`src/rtl/atm_pin_entry_if.sv`:
```
// Signal bundle between the keypad/card reader side and the PIN entry stage,
// including the status outputs consumed by the ATM controller.
interface atm_pin_entry_if;
  logic       card_inserted;
  logic       key_valid;
  logic [3:0] key_code;
  logic       pin_entered;
  logic       pin_correct;
  logic [2:0] state;
  logic [2:0] digit_count;
  logic [1:0] tries_left;
  logic       locked;
  logic       timeout;

  modport master (
    output card_inserted, key_valid, key_code,
    input  pin_entered, pin_correct, state, digit_count, tries_left, locked, timeout
  );

  modport slave (
    input  card_inserted, key_valid, key_code,
    output pin_entered, pin_correct, state, digit_count, tries_left, locked, timeout
  );
endinterface

```
`src/rtl/atm_pin_entry.sv`:
```
// Keypad PIN collection, comparison against a stored BCD PIN, retry limit and lockout.
// Optional idle-entry timeout is built only when PIN_TIMEOUT_EN is defined.
//
// state     | meaning
// ----------+---------------------------------------------------------
// S_IDLE    | no card; keys ignored
// S_COLLECT | buffering digits, waiting for ENTER with a full buffer
// S_CHECK   | one-cycle compare; pin_entered pulses on the next edge
// S_DONE    | PIN accepted; held until the card is removed
// S_LOCKED  | retry limit exhausted; held until the card is removed
module atm_pin_entry #(
  parameter int                      PIN_DIGITS  = 4,
  parameter int                      MAX_TRIES   = 3,
  parameter logic [4*PIN_DIGITS-1:0] STORED_PIN  = 16'h1234,
  parameter int                      TIMEOUT_CYC = 1000
) (
  input  logic           clk,
  input  logic           reset,
  atm_pin_entry_if.slave bus
);

  localparam int         BW         = 4 * PIN_DIGITS;
  localparam logic [2:0] FULL       = 3'(PIN_DIGITS);
  localparam logic [1:0] TRIES_INIT = 2'(MAX_TRIES);

  if (PIN_DIGITS < 1 || PIN_DIGITS > 6) begin : g_bad_pin_digits
    $error("atm_pin_entry: PIN_DIGITS must be 1..6");
  end
  if (MAX_TRIES < 1 || MAX_TRIES > 3) begin : g_bad_max_tries
    $error("atm_pin_entry: MAX_TRIES must be 1..3");
  end
  if (TIMEOUT_CYC < 2) begin : g_bad_timeout
    $error("atm_pin_entry: TIMEOUT_CYC must be >= 2");
  end

  typedef enum logic [2:0] {
    S_IDLE    = 3'd0,
    S_COLLECT = 3'd1,
    S_CHECK   = 3'd2,
    S_DONE    = 3'd3,
    S_LOCKED  = 3'd4
  } state_t;

  state_t        state_q, state_d;
  logic [BW-1:0] buf_q, buf_d;
  logic [2:0]    count_q, count_d;
  logic [1:0]    tries_q, tries_d;
  logic          pe_q, pe_d;
  logic          pc_q, pc_d;
  logic          to_q, to_d;

  logic key_digit;
  logic key_clear;
  logic key_enter;
  logic pin_match;
  logic timeout_hit;

  assign key_digit = bus.key_valid && (bus.key_code <= 4'd9);
  assign key_clear = bus.key_valid && (bus.key_code == 4'hA);
  assign key_enter = bus.key_valid && (bus.key_code == 4'hB);
  assign pin_match = (buf_q == STORED_PIN);

`ifdef PIN_TIMEOUT_EN
  // Down-counter reloaded on every key and outside COLLECT; expiry at zero
  // lands exactly TIMEOUT_CYC idle cycles after the last key.
  localparam int            CW      = $clog2(TIMEOUT_CYC);
  localparam logic [CW-1:0] TC_LOAD = CW'(TIMEOUT_CYC - 1);

  logic [CW-1:0] idle_q, idle_d;

  always_comb begin
    idle_d = TC_LOAD;
    if (state_q == S_COLLECT && bus.card_inserted && !bus.key_valid && idle_q != '0)
      idle_d = idle_q - 1'b1;
  end

  always_ff @(posedge clk or negedge reset) begin
    if (!reset) idle_q <= TC_LOAD;
    else        idle_q <= idle_d;
  end

  assign timeout_hit = (state_q == S_COLLECT) && !bus.key_valid && (idle_q == '0);
`else
  assign timeout_hit = 1'b0;
`endif

  always_comb begin
    state_d = state_q;
    buf_d   = buf_q;
    count_d = count_q;
    tries_d = tries_q;
    pe_d    = 1'b0;
    pc_d    = 1'b0;
    to_d    = 1'b0;

    case (state_q)
      S_IDLE: begin
        if (bus.card_inserted) begin
          state_d = S_COLLECT;
          buf_d   = '0;
          count_d = '0;
          tries_d = TRIES_INIT;
        end
      end

      S_COLLECT: begin
        if (!bus.card_inserted) begin
          state_d = S_IDLE;
          buf_d   = '0;
          count_d = '0;
        end else if (key_digit) begin
          if (count_q < FULL) begin
            buf_d      = buf_q << 4;
            buf_d[3:0] = bus.key_code;
            count_d    = count_q + 3'd1;
          end
        end else if (key_clear) begin
          buf_d   = '0;
          count_d = '0;
        end else if (key_enter) begin
          if (count_q == FULL) state_d = S_CHECK;
        end else if (timeout_hit) begin
          buf_d   = '0;
          count_d = '0;
          to_d    = 1'b1;
        end
      end

      S_CHECK: begin
        // The result pulse is emitted even when the card leaves in this cycle.
        pe_d    = 1'b1;
        pc_d    = pin_match;
        buf_d   = '0;
        count_d = '0;
        if (!pin_match && tries_q != 2'd0) tries_d = tries_q - 2'd1;
        if (!bus.card_inserted)  state_d = S_IDLE;
        else if (pin_match)      state_d = S_DONE;
        else if (tries_q <= 2'd1) state_d = S_LOCKED;
        else                     state_d = S_COLLECT;
      end

      S_DONE: begin
        if (!bus.card_inserted) state_d = S_IDLE;
      end

      S_LOCKED: begin
        tries_d = '0;
        if (!bus.card_inserted) state_d = S_IDLE;
      end

      default: begin
        state_d = S_IDLE;
        buf_d   = '0;
        count_d = '0;
      end
    endcase
  end

  always_ff @(posedge clk or negedge reset) begin
    if (!reset) begin
      state_q <= S_IDLE;
      buf_q   <= '0;
      count_q <= '0;
      tries_q <= TRIES_INIT;
      pe_q    <= 1'b0;
      pc_q    <= 1'b0;
      to_q    <= 1'b0;
    end else begin
      state_q <= state_d;
      buf_q   <= buf_d;
      count_q <= count_d;
      tries_q <= tries_d;
      pe_q    <= pe_d;
      pc_q    <= pc_d;
      to_q    <= to_d;
    end
  end

  assign bus.state       = state_q;
  assign bus.digit_count = count_q;
  assign bus.tries_left  = tries_q;
  assign bus.pin_entered = pe_q;
  assign bus.pin_correct = pc_q;
  assign bus.locked      = (state_q == S_LOCKED);
  assign bus.timeout     = to_q;

endmodule
```
`src/flat_wrapper.sv`:
```
// flat-port wrapper written by rule: the top's interface ports become plain ports
module atm_pin_entry_flat 
#(
  parameter int                      PIN_DIGITS  = 4,
  parameter int                      MAX_TRIES   = 3,
  parameter logic [4*PIN_DIGITS-1:0] STORED_PIN  = 16'h1234,
  parameter int                      TIMEOUT_CYC = 1000
)
  (clk, reset, bus_card_inserted, bus_key_valid, bus_key_code, bus_pin_entered, bus_pin_correct, bus_state, bus_digit_count, bus_tries_left, bus_locked, bus_timeout);
  atm_pin_entry_if bus_i ();
  input  logic clk;
  input  logic reset;
  input wire logic [$bits(bus_i.card_inserted)-1:0] bus_card_inserted;
  input wire logic [$bits(bus_i.key_valid)-1:0] bus_key_valid;
  input wire logic [$bits(bus_i.key_code)-1:0] bus_key_code;
  output wire logic [$bits(bus_i.pin_entered)-1:0] bus_pin_entered;
  output wire logic [$bits(bus_i.pin_correct)-1:0] bus_pin_correct;
  output wire logic [$bits(bus_i.state)-1:0] bus_state;
  output wire logic [$bits(bus_i.digit_count)-1:0] bus_digit_count;
  output wire logic [$bits(bus_i.tries_left)-1:0] bus_tries_left;
  output wire logic [$bits(bus_i.locked)-1:0] bus_locked;
  output wire logic [$bits(bus_i.timeout)-1:0] bus_timeout;
  assign bus_i.card_inserted = bus_card_inserted;
  assign bus_i.key_valid = bus_key_valid;
  assign bus_i.key_code = bus_key_code;
  assign bus_pin_entered = bus_i.pin_entered;
  assign bus_pin_correct = bus_i.pin_correct;
  assign bus_state = bus_i.state;
  assign bus_digit_count = bus_i.digit_count;
  assign bus_tries_left = bus_i.tries_left;
  assign bus_locked = bus_i.locked;
  assign bus_timeout = bus_i.timeout;
  atm_pin_entry #(.PIN_DIGITS(PIN_DIGITS), .MAX_TRIES(MAX_TRIES), .STORED_PIN(STORED_PIN), .TIMEOUT_CYC(TIMEOUT_CYC)) u_core (.clk(clk), .reset(reset), .bus(bus_i));
endmodule
```
`config.mk`:
```
export PLATFORM = asap7
export DESIGN_NAME = atm_pin_entry_flat
export DESIGN_NICKNAME = d
export VERILOG_FILES = /design/src/rtl/atm_pin_entry_if.sv /design/src/rtl/atm_pin_entry.sv /design/src/flat_wrapper.sv
export SDC_FILE = /design/constraint.sdc
export NUM_CORES = 1
export LEC_CHECK = 0
export BUFFER_PORTS_ARGS = -buffer_cell BUFx2_ASAP7_75t_R
export CAP_MARGIN = 10
export CORE_ASPECT_RATIO = 0.6
export CORE_UTILIZATION = 52
export CORNER = WC
export CTS_BUF_LIST = BUFx16f_ASAP7_75t_R
export DETAILED_ROUTE_END_ITERATION = 12
export GPL_ROUTABILITY_DRIVEN = 0
export HOLD_SLACK_MARGIN = 6.0
export PLACE_DENSITY = 0.73
export REMOVE_ABC_BUFFERS = 1
export SLEW_MARGIN = 15
export SYNTH_ARGS = -nofsm -noshare
export SYNTH_HDL_FRONTEND = slang
export SYNTH_SLANG_ARGS = --single-unit
```
`constraint.sdc`:
```
# times in ps, capacitances in fF
create_clock -name clk -period 384 [get_ports clk]
set_clock_uncertainty 20 [all_clocks]
set_input_delay 19.2 -clock clk [delete_from_list [all_inputs] [get_ports clk]]
set_output_delay 19.2 -clock clk [all_outputs]
set_load 5 [all_outputs]
```
`asap7_excerpts/config.mk`:
```
# Some lines of asap7/config.mk
# A value set with ?= is a default, which the design's own settings replace.
export DONT_USE_CELLS          = *x1p*_ASAP7* *xp*_ASAP7*
export DONT_USE_CELLS          += SDF* ICG*
export MIN_ROUTING_LAYER       ?= M2
export MIN_CLK_ROUTING_LAYER   ?= M4
export MAX_ROUTING_LAYER       ?= M7
```
`asap7_excerpts/tech.lef`:
```
# Some lines of asap7/lef/asap7_tech_1x_201209.lef
LAYER M1
  TYPE ROUTING ;
  DIRECTION VERTICAL ;
  PITCH 0.036 ;
  WIDTH 0.018 ;
END M1
LAYER M2
  TYPE ROUTING ;
  DIRECTION HORIZONTAL ;
  WIDTH 0.018 ;
  PITCH 0.045 0.036 ;
END M2
LAYER M3
  TYPE ROUTING ;
  DIRECTION VERTICAL ;
  PITCH 0.036 ;
  WIDTH 0.018 ;
END M3
LAYER M4
  TYPE ROUTING ;
  DIRECTION HORIZONTAL ;
  PITCH 0.048 ;
  WIDTH 0.024 ;
END M4
LAYER M5
  TYPE ROUTING ;
  DIRECTION VERTICAL ;
  PITCH 0.048 ;
  WIDTH 0.024 ;
END M5
LAYER M6
  TYPE ROUTING ;
  DIRECTION HORIZONTAL ;
  PITCH 0.064 ;
  WIDTH 0.032 ;
END M6
LAYER M7
  TYPE ROUTING ;
  DIRECTION VERTICAL ;
  PITCH 0.064 ;
  WIDTH 0.032 ;
  TYPE ROUTING ;
  DIRECTION VERTICAL ;
END M7
# Some lines of asap7/lef/asap7sc7p5t_28_R_1x_220121a.lef
SITE asap7sc7p5t
  CLASS CORE ;
  SIZE 0.054 BY 0.270 ;
END asap7sc7p5t
```
`asap7_excerpts/setRC.tcl`:
```
# Some lines of asap7/setRC.tcl
# kohm/um and fF/um, for estimates until the routed wires are extracted.
set_layer_rc -layer M2 -resistance 4.62311E-02 -capacitance 1.84542E-01
set_layer_rc -layer M3 -resistance 3.63251E-02 -capacitance 1.53955E-01
set_layer_rc -layer M4 -resistance 2.03083E-02 -capacitance 1.89434E-01
set_layer_rc -layer M5 -resistance 1.93005E-02 -capacitance 1.71593E-01
set_layer_rc -layer M6 -resistance 1.18619E-02 -capacitance 1.76146E-01
set_layer_rc -layer M7 -resistance 1.25311E-02 -capacitance 1.47030E-01
set_wire_rc -signal -resistance 3.23151E-02 -capacitance 1.73323E-01
set_wire_rc -clock -resistance 5.13971E-02 -capacitance 1.44549E-01
```
`asap7_excerpts/cells.lib`:
```
/* An excerpt, not the whole library; the values are those that the flow read. It holds, for a
   selection of cell families, the type with the most instances after synthesis (run 1). Some cells
   of the worst setup path after synthesis (run 1) are included. Delay tables are given for some
   arcs of that path. The other tables are samples, cut to their first index points. Units and
   nominal conditions, the same in each file, are given once. Everything else is left out. */
/* asap7/lib/NLDM/asap7sc7p5t_AO_RVT_SS_nldm_211120.lib.gz */
library (asap7sc7p5t_AO_RVT_SS_nldm_211120) {
  delay_model : table_lookup;
  capacitive_load_unit (1,ff);
  leakage_power_unit : "1pW";
  time_unit : "1ps";
  voltage_unit : "1V";
  nom_temperature : 100;
  nom_voltage : 0.63;
  operating_conditions (PVT_0P63V_100C) {
    process : 1;
    temperature : 100;
    voltage : 0.63;
  }
  lu_table_template (delay_template_7x7_x1) {
    variable_1 : input_net_transition;
    variable_2 : total_output_net_capacitance;
  }
  cell (AOI21x1_ASAP7_75t_R) {
    area : 0.11664;
    pin (Y) {
      direction : output;
      function : "(!A1 * !B) + (!A2 * !B)";
      max_capacitance : 23.04;
      timing () {
        related_pin : "A1";
        timing_sense : negative_unate;
        timing_type : combinational;
        cell_fall (delay_template_7x7_x1) {
          index_1 ("5, 10, 20, 40, 80, 160, 320");
          index_2 ("0.36, 0.72, 1.44, 2.88, 5.76, 11.52, 23.04");
          values ( \
            "9.40709, 11.0413, 14.2591, 20.6166, 33.2281, 58.3377, 108.507", \
            "11.0285, 12.6618, 15.9026, 22.3608, 34.879, 59.9621, 110.098", \
            "14.0961, 15.9777, 19.2885, 25.5205, 38.274, 63.3401, 113.51", \
            "18.4353, 21.0085, 25.3524, 32.6028, 45.2972, 70.2686, 120.333", \
            "24.279, 27.6946, 33.7085, 43.4918, 59.0219, 84.4382, 133.883", \
            "32.2665, 36.8277, 44.8589, 58.2014, 79.2388, 111.276, 161.906", \
            "43.0923, 49.2941, 59.9585, 77.8291, 106.349, 150.086, 216.06" \
          );
        }
      }
    }
    pin (A1) {
      direction : input;
      capacitance : 1.02945;
    }
    pin (A2) {
      direction : input;
      capacitance : 0.885352;
    }
    pin (B) {
      direction : input;
      capacitance : 1.06635;
    }
  }
}
/* asap7/lib/NLDM/asap7sc7p5t_INVBUF_RVT_SS_nldm_220122.lib.gz */
library (asap7sc7p5t_INVBUF_RVT_SS_nldm_211120) {
  cell (INVx1_ASAP7_75t_R) {
    area : 0.04374;
    leakage_power () {
      value : 707.158;
    }
    pin (Y) {
      direction : output;
      function : "!A";
      max_capacitance : 46.08;
    }
    pin (A) {
      direction : input;
      capacitance : 0.578766;
    }
  }
}
/* asap7/lib/NLDM/asap7sc7p5t_OA_RVT_SS_nldm_211120.lib.gz */
library (asap7sc7p5t_OA_RVT_SS_nldm_211120) {
  power_lut_template (power_template_7x7_x1) {
    variable_1 : input_transition_time;
    variable_2 : total_output_net_capacitance;
  }
  cell (OAI22x1_ASAP7_75t_R) {
    area : 0.1458;
    leakage_power () {
      value : 2409.13;
    }
    pin (Y) {
      direction : output;
      function : "(!A1 * !A2) + (!B1 * !B2)";
      max_capacitance : 46.08;
      internal_power () {
        related_pin : "B2";
        when : "(!A1 * A2 * !B1)";
        rise_power (power_template_7x7_x1) {
          index_1 ("5, 10");
          index_2 ("0.72, 1.44");
          values ( \
            "0.296394, 0.297333", \
            "0.29278, 0.29326" \
          );
        }
      }
    }
    pin (A1) {
      direction : input;
      capacitance : 0.986373;
    }
    pin (A2) {
      direction : input;
      capacitance : 1.12479;
    }
    pin (B1) {
      direction : input;
      capacitance : 0.900174;
    }
    pin (B2) {
      direction : input;
      capacitance : 1.03847;
    }
  }
}
/* asap7/lib/NLDM/asap7sc7p5t_SEQ_RVT_SS_nldm_220123.lib */
library (asap7sc7p5t_SEQ_RVT_SS_nldm_220123) {
  lu_table_template (delay_template_7x7) {
    variable_1 : input_net_transition;
    variable_2 : total_output_net_capacitance;
  }
  power_lut_template (passive_power_template_7x1) {
    variable_1 : input_transition_time;
  }
  cell (DFFASRHQNx1_ASAP7_75t_R) {
    area : 0.37908;
    leakage_power () {
      value : 4004.39;
    }
    pin (QN) {
      direction : output;
      function : "IQN";
      max_capacitance : 46.08;
      timing () {
        related_pin : "CLK";
        timing_sense : non_unate;
        timing_type : rising_edge;
        cell_fall (delay_template_7x7) {
          index_1 ("5, 10, 20, 40, 80, 160, 320");
          index_2 ("0.72, 1.44, 2.88, 5.76, 11.52, 23.04, 46.08");
          values ( \
            "80.3453, 89.6984, 103.894, 124.444, 157.11, 215.258, 327.35", \
            "82.1774, 91.5516, 105.75, 126.286, 158.988, 217.08, 329.112", \
            "85.879, 95.2297, 109.433, 129.978, 162.66, 220.817, 332.963", \
            "92.7843, 102.134, 116.347, 136.878, 169.595, 227.733, 339.94", \
            "103.8, 113.186, 127.4, 147.952, 180.674, 238.76, 350.848", \
            "119.48, 128.851, 143.06, 163.615, 196.357, 254.443, 366.515", \
            "141.763, 151.05, 165.217, 185.76, 218.484, 276.574, 388.898" \
          );
        }
      }
    }
    pin (CLK) {
      direction : input;
      capacitance : 0.433982;
      internal_power () {
        when : "(!D * !RESETN * !SETN * !QN)";
        rise_power (passive_power_template_7x1) {
          index_1 ("5, 10");
          values ( \
            "0.212268, 0.210696" \
          );
        }
      }
    }
    pin (D) {
      direction : input;
      capacitance : 0.527811;
    }
    pin (RESETN) {
      direction : input;
      capacitance : 0.704025;
    }
    pin (SETN) {
      direction : input;
      capacitance : 1.02641;
    }
    ff (IQN,IQNN) {
      clear : "!SETN";
      clocked_on : "CLK";
      next_state : "!D";
      preset : "!RESETN";
    }
  }
}
```
# == Use of the excerpt's cells after synthesis (run 1) ==
# synth_cells_by_type
cell,n,area_um2
DFFASRHQNx1,26,9.856
INVx1,19,0.831
OAI22x1,16,2.333
AOI21x1,4,0.467
types not in the excerpt (25),71,7.057
total,136,20.543

# == Worst setup path after synthesis (run 1), arc by arc ==
# Ideal clock, no wire load.
# synth_launch
path_type,register to register
launch_clock_arrival_ps,0.0
# synth_path_arcs
cell,arc,edge_in_out,in_slew_ps,output_load_fF,arc_delay_ps
DFFASRHQNx1,CLK to QN,rise to fall,0.0,7.01,129.7
INVx5,A to Y,fall to rise,98.3,7.41,37.8
AND4x2,C to Y,rise to rise,46.7,4.21,73.0
AOI21x1,A1 to Y,rise to fall,46.0,7.40,54.5
BUFx6f,A to Y,fall to fall,78.8,8.96,52.5
OAI22x1,B1 to Y,fall to rise,24.8,0.53,21.2
# synth_capture
t_arrival_ps,368.7
t_required_ps,323.0
path_slack_ps,-45.7

==> impl_metrics.py, run 1 <==
metrics = {
    "placed_design": {
        "dp_slack_ps": -5.67,
        "hpwl_um": 311,
        "post_dp_cell_area_um2": 25.0,
        "dp_cells": 227,
        "io_buffers": 18,
    },
    "finish": {
        "multiInputGateArea_um2": 9.01,
        "seq_area_um2": 9.86,
        "syn_to_final_growth_pct": 30.3,
        "stdcell_count": 240,
        "drive_above_1_share_pct": 35.9,
        "fill_cells": 168,
        "fin_nets": 215,
        "finalInstanceArea_um2": 26.8,
        "antennaDiodeCount": 0,
    },
    "run": {
        "cap_violations": 0,
    },
    "route": {
        "first_pass_iters": 4,
        "route.vias.total": 1615,
        "wl_m4_um": 55,
        "first_iter_violations": 55,
        "viasPerCell": 6.73,
        "drcViolationCount": 0,
        "wirelength_um": 410,
        "drt-wirelength-per-cell_um": 1.71,
        "wl_m2_um": 146,
        "wl_m3_um": 201,
        "antenna_left": 0,
    },
    "floorplan": {
        "core_um2": 36.9,
        "die_y_um": 6.87,
        "die_x_um": 10.1,
        "die-area_um2": 69.5,
        "pin_count": 20,
        "start_util_pct": 55.6,
        "std_cell_rows": 17,
    },
    "clocking": {
        "clk-insertion-delay-late_ps": 52,
        "h-tree-depth": 1,
        "cts_buffer_depth": 2,
        "cts.sinks": 26,
        "cts-root-buf": "BUFx16f",
        "cts_tree": "built",
        "clk_pin_slew_worst_paths_ps": 18,
        "cts_inserted_buffers": 3,
    },
    "synth": {
        "ys_seq_area_share_pct": 48.0,
        "yosys_warnings": 1,
        "synth_cell_types": 29,
        "syn-cell-area_um2": 20.5,
        "synthCells": 136,
        "synth.avg_cell_area_um2": 0.151,
        "synth-seq-cells": 26,
    },
    "worst_hold_path": {
        "min_to": "u_core.buf_q[3]",
        "min_from": "bus_key_code[3]",
        "whs_path_depth": 4,
        "hold_class": "input port to flip-flop",
    },
    "setup_path": {
        "worstPathArrival_ps": 376,
        "crit_top_cell": "AND2x2",
        "crit_family": "flip-flops",
        "r2r_slack_ps": 8,
        "timing.critical_path.buf_inv": 0,
        "endpoint_kind": "flip-flop",
        "worst_setup_path_start_kind": "flip-flop",
        "slowest_stage": "DFFASRHQNx1",
        "crit_fanout": 8,
        "critical_path_class": "flip-flop to flip-flop",
        "timing.rr.start": "u_core.bus.state[2]",
        "rr_endpoint": "u_core.bus.tries_left[0]",
        "crit_chain": "AND2x2 -> AND2x2 -> OA22x2 -> OAI21x1 -> AO221x1",
        "reg2regPathDepth": 5,
        "worst-endpoint-required_ps": 384,
        "path_depth": 5,
        "slowest_delay_ps": 134,
    },
    "global_routing": {
        "grt_start_max_net_pins": 18,
        "grt_pass1_wl_um": 673,
        "track_usage_pct": 7.61,
        "gr-total-overflow": 0,
        "grt_pass1_vias": 1449,
    },
    "timing": {
        "min_period_ps": 376,
        "slew_headroom_pct": 62.7,
        "fin_tns_setup_ps": 0,
        "rsz0062_at_grt": "no",
        "worst_slack_ps": 7.80,
        "setup_viol": 0,
        "fin_crit_sh_pct": 98.0,
        "hold_violations": 0,
        "fmax_ghz": 2.66,
        "final_max_slew_viol_count": 0,
        "tightestPinTransition_ps": 119,
    },
    "power_and_ir_drop": {
        "power.total_uw": 151,
        "power_density_nw_per_um2": 5650,
        "ir_worst_vdd_uv": 2900,
        "p_leak_nw": 280,
    },
    "run_status": {
        "outcome": "finished, final reports clean",
    },
}
-- sequential cells by signal, summed over array words and instances, names as in the netlist --
name,cells
u_core.bus.pin_entered,1
u_core.bus.digit_count,3
u_core.buf_q,16
u_core.bus.state,3
u_core.bus.tries_left,2
u_core.bus.pin_correct,1
-- final cells by class --
| type | instances | area share, % |
|---|---|---|
| clock inverter | 1 | 0.218 |
| inverter | 21 | 3.70 |
| sequential | 26 | 36.8 |
| tie | 27 | 4.41 |
| clock buffer | 3 | 3.59 |
| tap | 34 | 3.70 |
| timing repair buffer | 47 | 13.9 |
| multi-input combinational | 81 | 33.7 |
-- cell usage after synthesis --
cell type,count,area (um2)
BUFx6f,2,0.292
OR3x1,2,0.175
NAND2x1,6,0.525
BUFx2,2,0.146
AO21x1,3,0.262
INVx5,1,0.102
BUFx3,2,0.175
AND2x2,9,0.787
OA21x2,2,0.204
AND5x1,1,0.117
INVx2,1,0.0583
AND4x2,1,0.117
AND4x1,8,0.816
DFFASRHQNx1,26,9.86
OR2x2,1,0.0875
TIEHIx1,1,0.0437
INVx1,19,0.831
AO32x1,2,0.233
AND3x1,9,0.787
AO21x2,1,0.102
OAI21x1,4,0.467
OR4x1,4,0.408
AOI21x1,4,0.467
NAND2x2,2,0.292
OA211x2,2,0.233
AO221x1,2,0.292
OAI22x1,16,2.33
TIELOx1,1,0.0437
OA22x2,2,0.292
-- power by group --
part / internal [mW] / switching [mW] / leakage, nW
logic: 0.0156 / 0.0258 / 208
registers: 0.0426 / 0.00249 / 50.0
clock network: 0.0428 / 0.0216 / 21.9
-- worst register-to-register path, stage by stage (launching register included) --
cell and delay, ps:
DFFASRHQNx1 134, AND2x2 61, AND2x2 37, OA22x2 41, OAI21x1 13, AO221x1 40
-- through the flow --
step / hold slack, ps / util, %
6_report: 7.51 / 72.5
5_1_grt: 6.78 / 72.5
4_1_cts: 6.87 / 72.4
3_5_place_dp: 37.7 / 67.7
3_3_place_gp: 37.1 / 67.7
2_1_floorplan: -43.6 / -
-- layout by cell type (no fill, tap or decap), drive strengths merged --
master	instances
BUF	50
DFFASRHQN	26
TIEHI	26
INV	22
OAI22	16
AND2	9
AND3	9
AND4	9
NAND2	8
OAI21	4
AOI21	4
OR4	4
AO21	4
AO32	2
OR3	2
OA22	2
AO221	2
OA21	2
OA211	2
AND5	1
OR2	1
TIELO	1
-- logic make-up after synthesis --
| logic type | count (synthesis) | synth area share, % |
|---|---|---|
| compound gates | 38 | 23.8 |
| simple gates | 43 | 20.0 |
| other cells | 2 | 0.426 |
| buf+inv | 27 | 7.81 |
| flops | 26 | 48.0 |
-- what timing repair did --
item,CTS,global route
hold buffers,8,0
hold endpoints to repair,30,0
setup buffers,1,0
pin swaps,0,2
gates resized for setup,0,1
setup endpoints to repair,1,14
-- how the worst max path moves through the flow --
stage                              from  slack [ps]                         to
finish              u_core.bus.state[2]           8   u_core.bus.tries_left[0]
global route        u_core.bus.state[2]         0.8  u_core.bus.digit_count[2]
CTS                     u_core.buf_q[2]           3   u_core.bus.tries_left[1]
detailed placement  u_core.bus.state[1]          -6   u_core.bus.tries_left[0]
global placement    u_core.bus.state[1]           7   u_core.bus.tries_left[0]
floorplan           u_core.bus.state[0]         -49  u_core.bus.digit_count[0]
-- routing by layer --
metal	track usage (%)	part of all wire (%)	up-vias
M2	17.6	36	867
M7	0	0	-
M4	2.79	13	12
M6	0	0	0
M3	15.2	49	139
M1	-	-	597
M5	1.52	1.7	0
No activity file was read; power rests on OpenSTA's default activity.
==> run 2, diff against run 1 <==
--- a/config.mk
+++ b/config.mk
@@ -5,9 +5,10 @@
 export SDC_FILE = /design/constraint.sdc
 export NUM_CORES = 1
 export LEC_CHECK = 0
+export ABC_CLOCK_PERIOD_IN_PS = 384
 export BUFFER_PORTS_ARGS = -buffer_cell BUFx2_ASAP7_75t_R
 export CAP_MARGIN = 10
-export CORE_ASPECT_RATIO = 0.6
+export CORE_ASPECT_RATIO = 0.8
 export CORE_UTILIZATION = 52
 export CORNER = WC
 export CTS_BUF_LIST = BUFx16f_ASAP7_75t_R
==> impl_metrics.py, run 2 (synthesized netlist as in run 1, its figures left out) <==
metrics = {
    "setup_path": {
        "crit_family": "simple AND/OR/NAND/NOR gates",
        "critPathLaunch": "u_core.bus.state[0]",
        "endpoint_kind": "flip-flop",
        "critical_path_class": "flip-flop to flip-flop",
        "timing.rr.start": "u_core.bus.state[0]",
        "worstPathArrival_ps": 377,
        "timing.critical_path.buf_inv": 1,
        "worst_setup_path_start_kind": "flip-flop",
        "worst-endpoint-required_ps": 383,
        "slowest_stage": "DFFASRHQNx1",
        "slowest_delay_ps": 90,
        "crit_fanout": 6,
        "crit_chain": "BUFx6f -> AND2x2 -> AND3x1 -> OR4x1 -> OAI21x1 -> AO221x1",
    },
    "clocking": {
        "cts_buffer_depth": 2,
        "h-tree-depth": 1,
        "cts_tree": "built",
        "cts.sinks": 26,
        "cts_inserted_buffers": 3,
        "clk-insertion-delay-late_ps": 51,
        "clk_pin_slew_worst_paths_ps": 16,
        "cts_resized": 0,
        "cts-root-buf": "BUFx16f",
    },
    "floorplan": {
        "die-area_um2": 68.8,
        "std_cell_rows": 20,
        "core_um2": 37.6,
        "pin_count": 20,
        "start_util_pct": 54.6,
        "die_x_um": 9.03,
        "die_y_um": 7.62,
    },
    "route": {
        "antenna_left": 0,
        "wl_m4_um": 49,
        "first_iter_violations": 34,
        "route.vias.total": 1600,
        "first_pass_iters": 3,
        "drt-wirelength-per-cell_um": 1.61,
        "viasPerCell": 6.53,
        "drcViolationCount": 0,
        "wl_m3_um": 193,
        "top_layer": "M5",
        "wirelength_um": 395,
        "wl_m2_um": 146,
    },
    "global_routing": {
        "gr-total-overflow": 0,
        "grt_pass1_vias": 1489,
        "track_usage_pct": 7.59,
        "grt_pass1_wl_um": 673,
        "grt_start_max_net_pins": 27,
    },
    "finish": {
        "antennaDiodeCount": 0,
        "final_common_cell": "BUFx2",
        "stdcell_count": 245,
        "syn_to_final_growth_pct": 30.9,
        "layout_common_cells": "42 x BUFx2, 26 x DFFASRHQNx1, 26 x TIEHIx1",
        "top_register": "u_core.buf_q",
        "fin_nets": 215,
        "final_util_pct": 71.5,
        "largest_reg_flops": 16,
        "drive_above_1_share_pct": 35.1,
    },
    "timing": {
        "worst_slack_ps": 5.71,
        "final_max_slew_viol_count": 0,
        "tightestPinTransition_ps": 182,
        "fin_crit_sh_pct": 98.5,
        "rsz0062_at_grt": "no",
        "fmax_ghz": 2.64,
        "min_period_ps": 378,
        "hold_violations": 0,
        "whs_ps": 4.91,
        "setup_viol": 0,
        "slew_headroom_pct": 43.2,
    },
    "power_and_ir_drop": {
        "ir_worst_vdd_uv": 3300,
        "power.total_uw": 148,
        "power_density_nw_per_um2": 5520,
        "p_leak_nw": 282,
    },
    "run_status": {
        "outcome": "finished, final reports clean",
    },
    "placed_design": {
        "io_buffers": 18,
        "dp_cells": 233,
        "hpwl_um": 294,
        "dp_slack_ps": -8.31,
    },
    "run": {
        "cap_violations": 0,
    },
    "worst_hold_path": {
        "hold_class": "input port to asynchronous set/reset pin",
    },
}
==> run 2: cell count changes in the layout (fill, tap and decap cells not counted), sizes merged <==
cell	change
INV	-1
==> run 2: worst paths after layout <==
check,to,slack (ps),cells after the start
min reg2reg,u_core.buf_q[12],66,1
max,u_core.bus.tries_left[0],6,6
max in group asynchronous,u_core.bus.tries_left[1],255,2
min in group clk,u_core.buf_q[3],8,4
max reg2reg,u_core.bus.tries_left[0],6,6
min,u_core.buf_q[13],5,2
==> run 2: per-layer routing <==
layer	track usage [%]	vias to the layer above
M7	0	-
M6	0	0
M5	1.14	0
M4	2.94	9
M3	15.3	108
M2	17.8	887
M1	-	596
==> run 2: worst reg2reg max path, stage by stage (launching register included) <==
cell	delay [ps]
DFFASRHQNx1	90
BUFx6f	41
AND2x2	37
AND3x1	36
OR4x1	63
OAI21x1	20
AO221x1	40
==> run 2: stage by stage <==
| stage | cell area (um2) | setup TNS (ps) |
|---|---|---|
| after floorplan | 21.0 | -864 |
| after CTS | 26.7 | 0 |
| final | 26.9 | 0 |
| after global routing | 26.9 | 0 |
| after global placement | 25.2 | 0 |
| after detailed placement | 25.2 | -8.31 |
==> run 2: layout make-up <==
type / instances / area [um2]
tie: 27 / 1.18
tap: 40 / 1.17
inverter: 21 / 0.991
clock buffer: 3 / 0.962
multi-input combinational: 81 / 9.00
timing repair buffer: 47 / 3.73
sequential: 26 / 9.86
fill: 197 / 10.7
==> run 2: timing repair <==
item,in CTS,in global routing
setup buffers,2,1
pin swaps,0,0
endpoints found under the hold margin,30,0
setup endpoints to repair,1,2
hold buffers,6,0
==> run 2: report_power, final <==
| group | leakage, nW | switching [mW] | internal (mW) |
|---|---|---|---|
| Sequential | 50.0 | 0.00246 | 0.0426 |
| Combinational | 211 | 0.0252 | 0.0151 |
| Clock | 21.2 | 0.0205 | 0.0423 |
==> run 3, diff against run 2 <==
--- a/config.mk
+++ b/config.mk
@@ -9,13 +9,13 @@
 export BUFFER_PORTS_ARGS = -buffer_cell BUFx2_ASAP7_75t_R
 export CAP_MARGIN = 10
 export CORE_ASPECT_RATIO = 0.8
-export CORE_UTILIZATION = 52
+export CORE_UTILIZATION = 54
 export CORNER = WC
-export CTS_BUF_LIST = BUFx16f_ASAP7_75t_R
+export CTS_BUF_LIST = BUFx4_ASAP7_75t_R BUFx8_ASAP7_75t_R
 export DETAILED_ROUTE_END_ITERATION = 12
 export GPL_ROUTABILITY_DRIVEN = 0
 export HOLD_SLACK_MARGIN = 6.0
-export PLACE_DENSITY = 0.73
+export PLACE_DENSITY = 0.75
 export REMOVE_ABC_BUFFERS = 1
 export SLEW_MARGIN = 15
 export SYNTH_ARGS = -nofsm -noshare
==> impl_metrics.py, run 3 (synthesized netlist as in run 1, its figures left out) <==
metrics = {
    "power_and_ir_drop": {
        "p_int_uw": 71.5,
        "p_leak_nw": 289,
        "swShare_pct": 39.1,
        "clkPwrFrac_pct": 24.3,
        "power_density_nw_per_um2": 4290,
        "power_frac_seq_pct": 37.7,
        "ir_worst_vdd_uv": 2180,
        "comb_power_share_pct": 38.0,
        "p_sw_uw": 46.1,
    },
    "worst_hold_path": {
        "whs_path_depth": 5,
        "min_from": "bus_key_code[2]",
        "hold_class": "input port to flip-flop",
        "min_to": "u_core.buf_q[2]",
    },
    "finish": {
        "drive_above_1_share_pct": 39.7,
        "layout_common_cells": "50 x BUFx2, 26 x DFFASRHQNx1, 26 x TIEHIx1",
        "top_register": "u_core.buf_q",
        "antennaDiodeCount": 0,
        "stdcell_count": 259,
        "final_common_cell": "BUFx2",
        "syn_to_final_growth_pct": 34.0,
        "fin_nets": 229,
        "finalInstanceArea_um2": 27.5,
        "largest_reg_flops": 16,
        "fill_cells": 182,
    },
    "route": {
        "first_pass_iters": 3,
        "antenna_left": 0,
        "viasPerCell": 6.29,
        "drt-wirelength-per-cell_um": 1.54,
        "first_iter_violations": 40,
        "route.vias.total": 1629,
        "wirelength_um": 399,
        "drcViolationCount": 0,
    },
    "clocking": {
        "cts-root-buf": "BUFx4",
        "clk_pin_slew_worst_paths_ps": 39,
        "cts_tree": "built",
        "clk-insertion-delay-late_ps": 77,
        "cts.sinks": 26,
        "h-tree-depth": 1,
        "cts_buffer_depth": 2,
        "cts_inserted_buffers": 3,
    },
    "timing": {
        "tightestPinTransition_ps": 178,
        "rsz0062_at_grt": "yes",
        "final_max_slew_viol_count": 0,
        "slew_headroom_pct": 44.4,
        "hold_violations": 0,
        "fin_crit_sh_pct": 98.4,
        "worst_slack_ps": 6.08,
        "setup_viol": 0,
        "fmax_ghz": 2.65,
        "min_period_ps": 378,
    },
    "setup_path": {
        "worst-endpoint-required_ps": 345,
        "reg2regPathDepth": 6,
        "r2r_slack_ps": 6,
        "rr_endpoint": "u_core.bus.tries_left[0]",
        "worstPathArrival_ps": 339,
        "critical_path_class": "flip-flop to output port",
        "worst_setup_path_start_kind": "flip-flop",
        "timing.rr.start": "u_core.buf_q[12]",
        "crit_fanout": 2,
        "endpoint_kind": "output port",
    },
    "placed_design": {
        "dp_cells": 234,
        "hpwl_um": 285,
        "io_buffers": 18,
        "dp_slack_ps": 8.50,
        "post_dp_cell_area_um2": 25.3,
    },
    "global_routing": {
        "grt_pass1_vias": 1498,
        "track_usage_pct": 7.48,
        "gr-total-overflow": 0,
        "grt_pass1_wl_um": 656,
        "grt_start_max_net_pins": 27,
    },
    "floorplan": {
        "die_y_um": 7.52,
        "die-area_um2": 66.9,
        "core_um2": 37.0,
        "std_cell_rows": 20,
        "start_util_pct": 55.5,
        "pin_count": 20,
        "die_x_um": 8.90,
    },
    "run_status": {
        "outcome": "finished, final reports clean",
    },
    "run": {
        "cap_violations": 0,
    },
}
-- run 3: changes by cell type in the layout (fill, tap and decap cells not counted), sizes merged --
| cell | delta |
|---|---|
| BUF | +14 |
-- run 3: timing repair --
| action | in CTS | in global routing |
|---|---|---|
| setup buffers | 2 | 4 |
| endpoints found under the setup margin | 1 | 4 |
| pin swaps | 0 | 3 |
| gates resized for setup | 3 | 6 |
| endpoints found under the hold margin | 34 | 0 |
| hold buffers | 16 | 0 |
-- run 3: worst max-delay path by stage --
stage | startpoint | endpoint | slack, ps | cells after the start
5_1_grt | u_core.bus.state[1] | u_core.bus.digit_count[2] | -4 | 6
3_3_place_gp | u_core.buf_q[12] | u_core.bus.tries_left[0] | 14 | 6
6_report | u_core.bus.state[1] | bus_locked | 6 | 5
4_1_cts | u_core.bus.state[0] | bus_locked | 0.2 | 5
3_5_place_dp | u_core.bus.state[1] | u_core.bus.tries_left[0] | 9 | 6
2_1_floorplan | u_core.bus.state[0] | u_core.bus.digit_count[0] | -49 | 5
-- run 3: cell type report --
cell class / count / area (um2) / area share, %
Tap cell: 40 / 1.17 / 4.24
Multi-Input combinational cell: 81 / 9.05 / 32.9
Inverter: 21 / 1.01 / 3.65
Clock buffer: 3 / 0.306 / 1.11
Sequential cell: 26 / 9.86 / 35.8
Timing Repair Buffer: 61 / 4.96 / 18.0
Tie cell: 27 / 1.18 / 4.29
-- run 3: through the flow --
stage	hold WS (ps)	power (mW)	setup TNS (ps)	util (%)
finish	9.39	0.118	0	74.3
global route	8.31	0.122	-6.47	74.3
CTS	6.47	0.116	0	72.8
detailed placement	37.3	0.0854	0	68.3
global placement	36.8	0.0851	0	68.3
floorplan	-43.6	0.0741	-864	-
-- run 3: critical path, stage by stage, from the launching register on --
cell and delay, ps:
DFFASRHQNx1 102, BUFx3 39, AND2x2 32, BUFx3 30, AND2x4 30, BUFx6f 29
-- run 3: layer usage --
| metal | vias to the layer above | wire length (um) | global-route usage, % |
|---|---|---|---|
| M7 | - | 0 | 0 |
| M6 | 0 | 0 | 0 |
| M5 | 0 | 6 | 1.09 |
| M4 | 15 | 42 | 2.49 |
| M3 | 119 | 200 | 15.4 |
| M2 | 871 | 150 | 17.6 |
| M1 | 624 | - | - |
-- run 3: power groups by stage --
stage | logic, mW | registers [mW] | clock network, mW
2_1_floorplan | 0.0274 | 0.0466 | 0
3_3_place_gp | 0.0395 | 0.0456 | 0
3_5_place_dp | 0.0398 | 0.0457 | 0
4_1_cts | 0.0423 | 0.0444 | 0.0294
5_1_grt | 0.0466 | 0.0446 | 0.0309
6_report | 0.0448 | 0.0444 | 0.0287
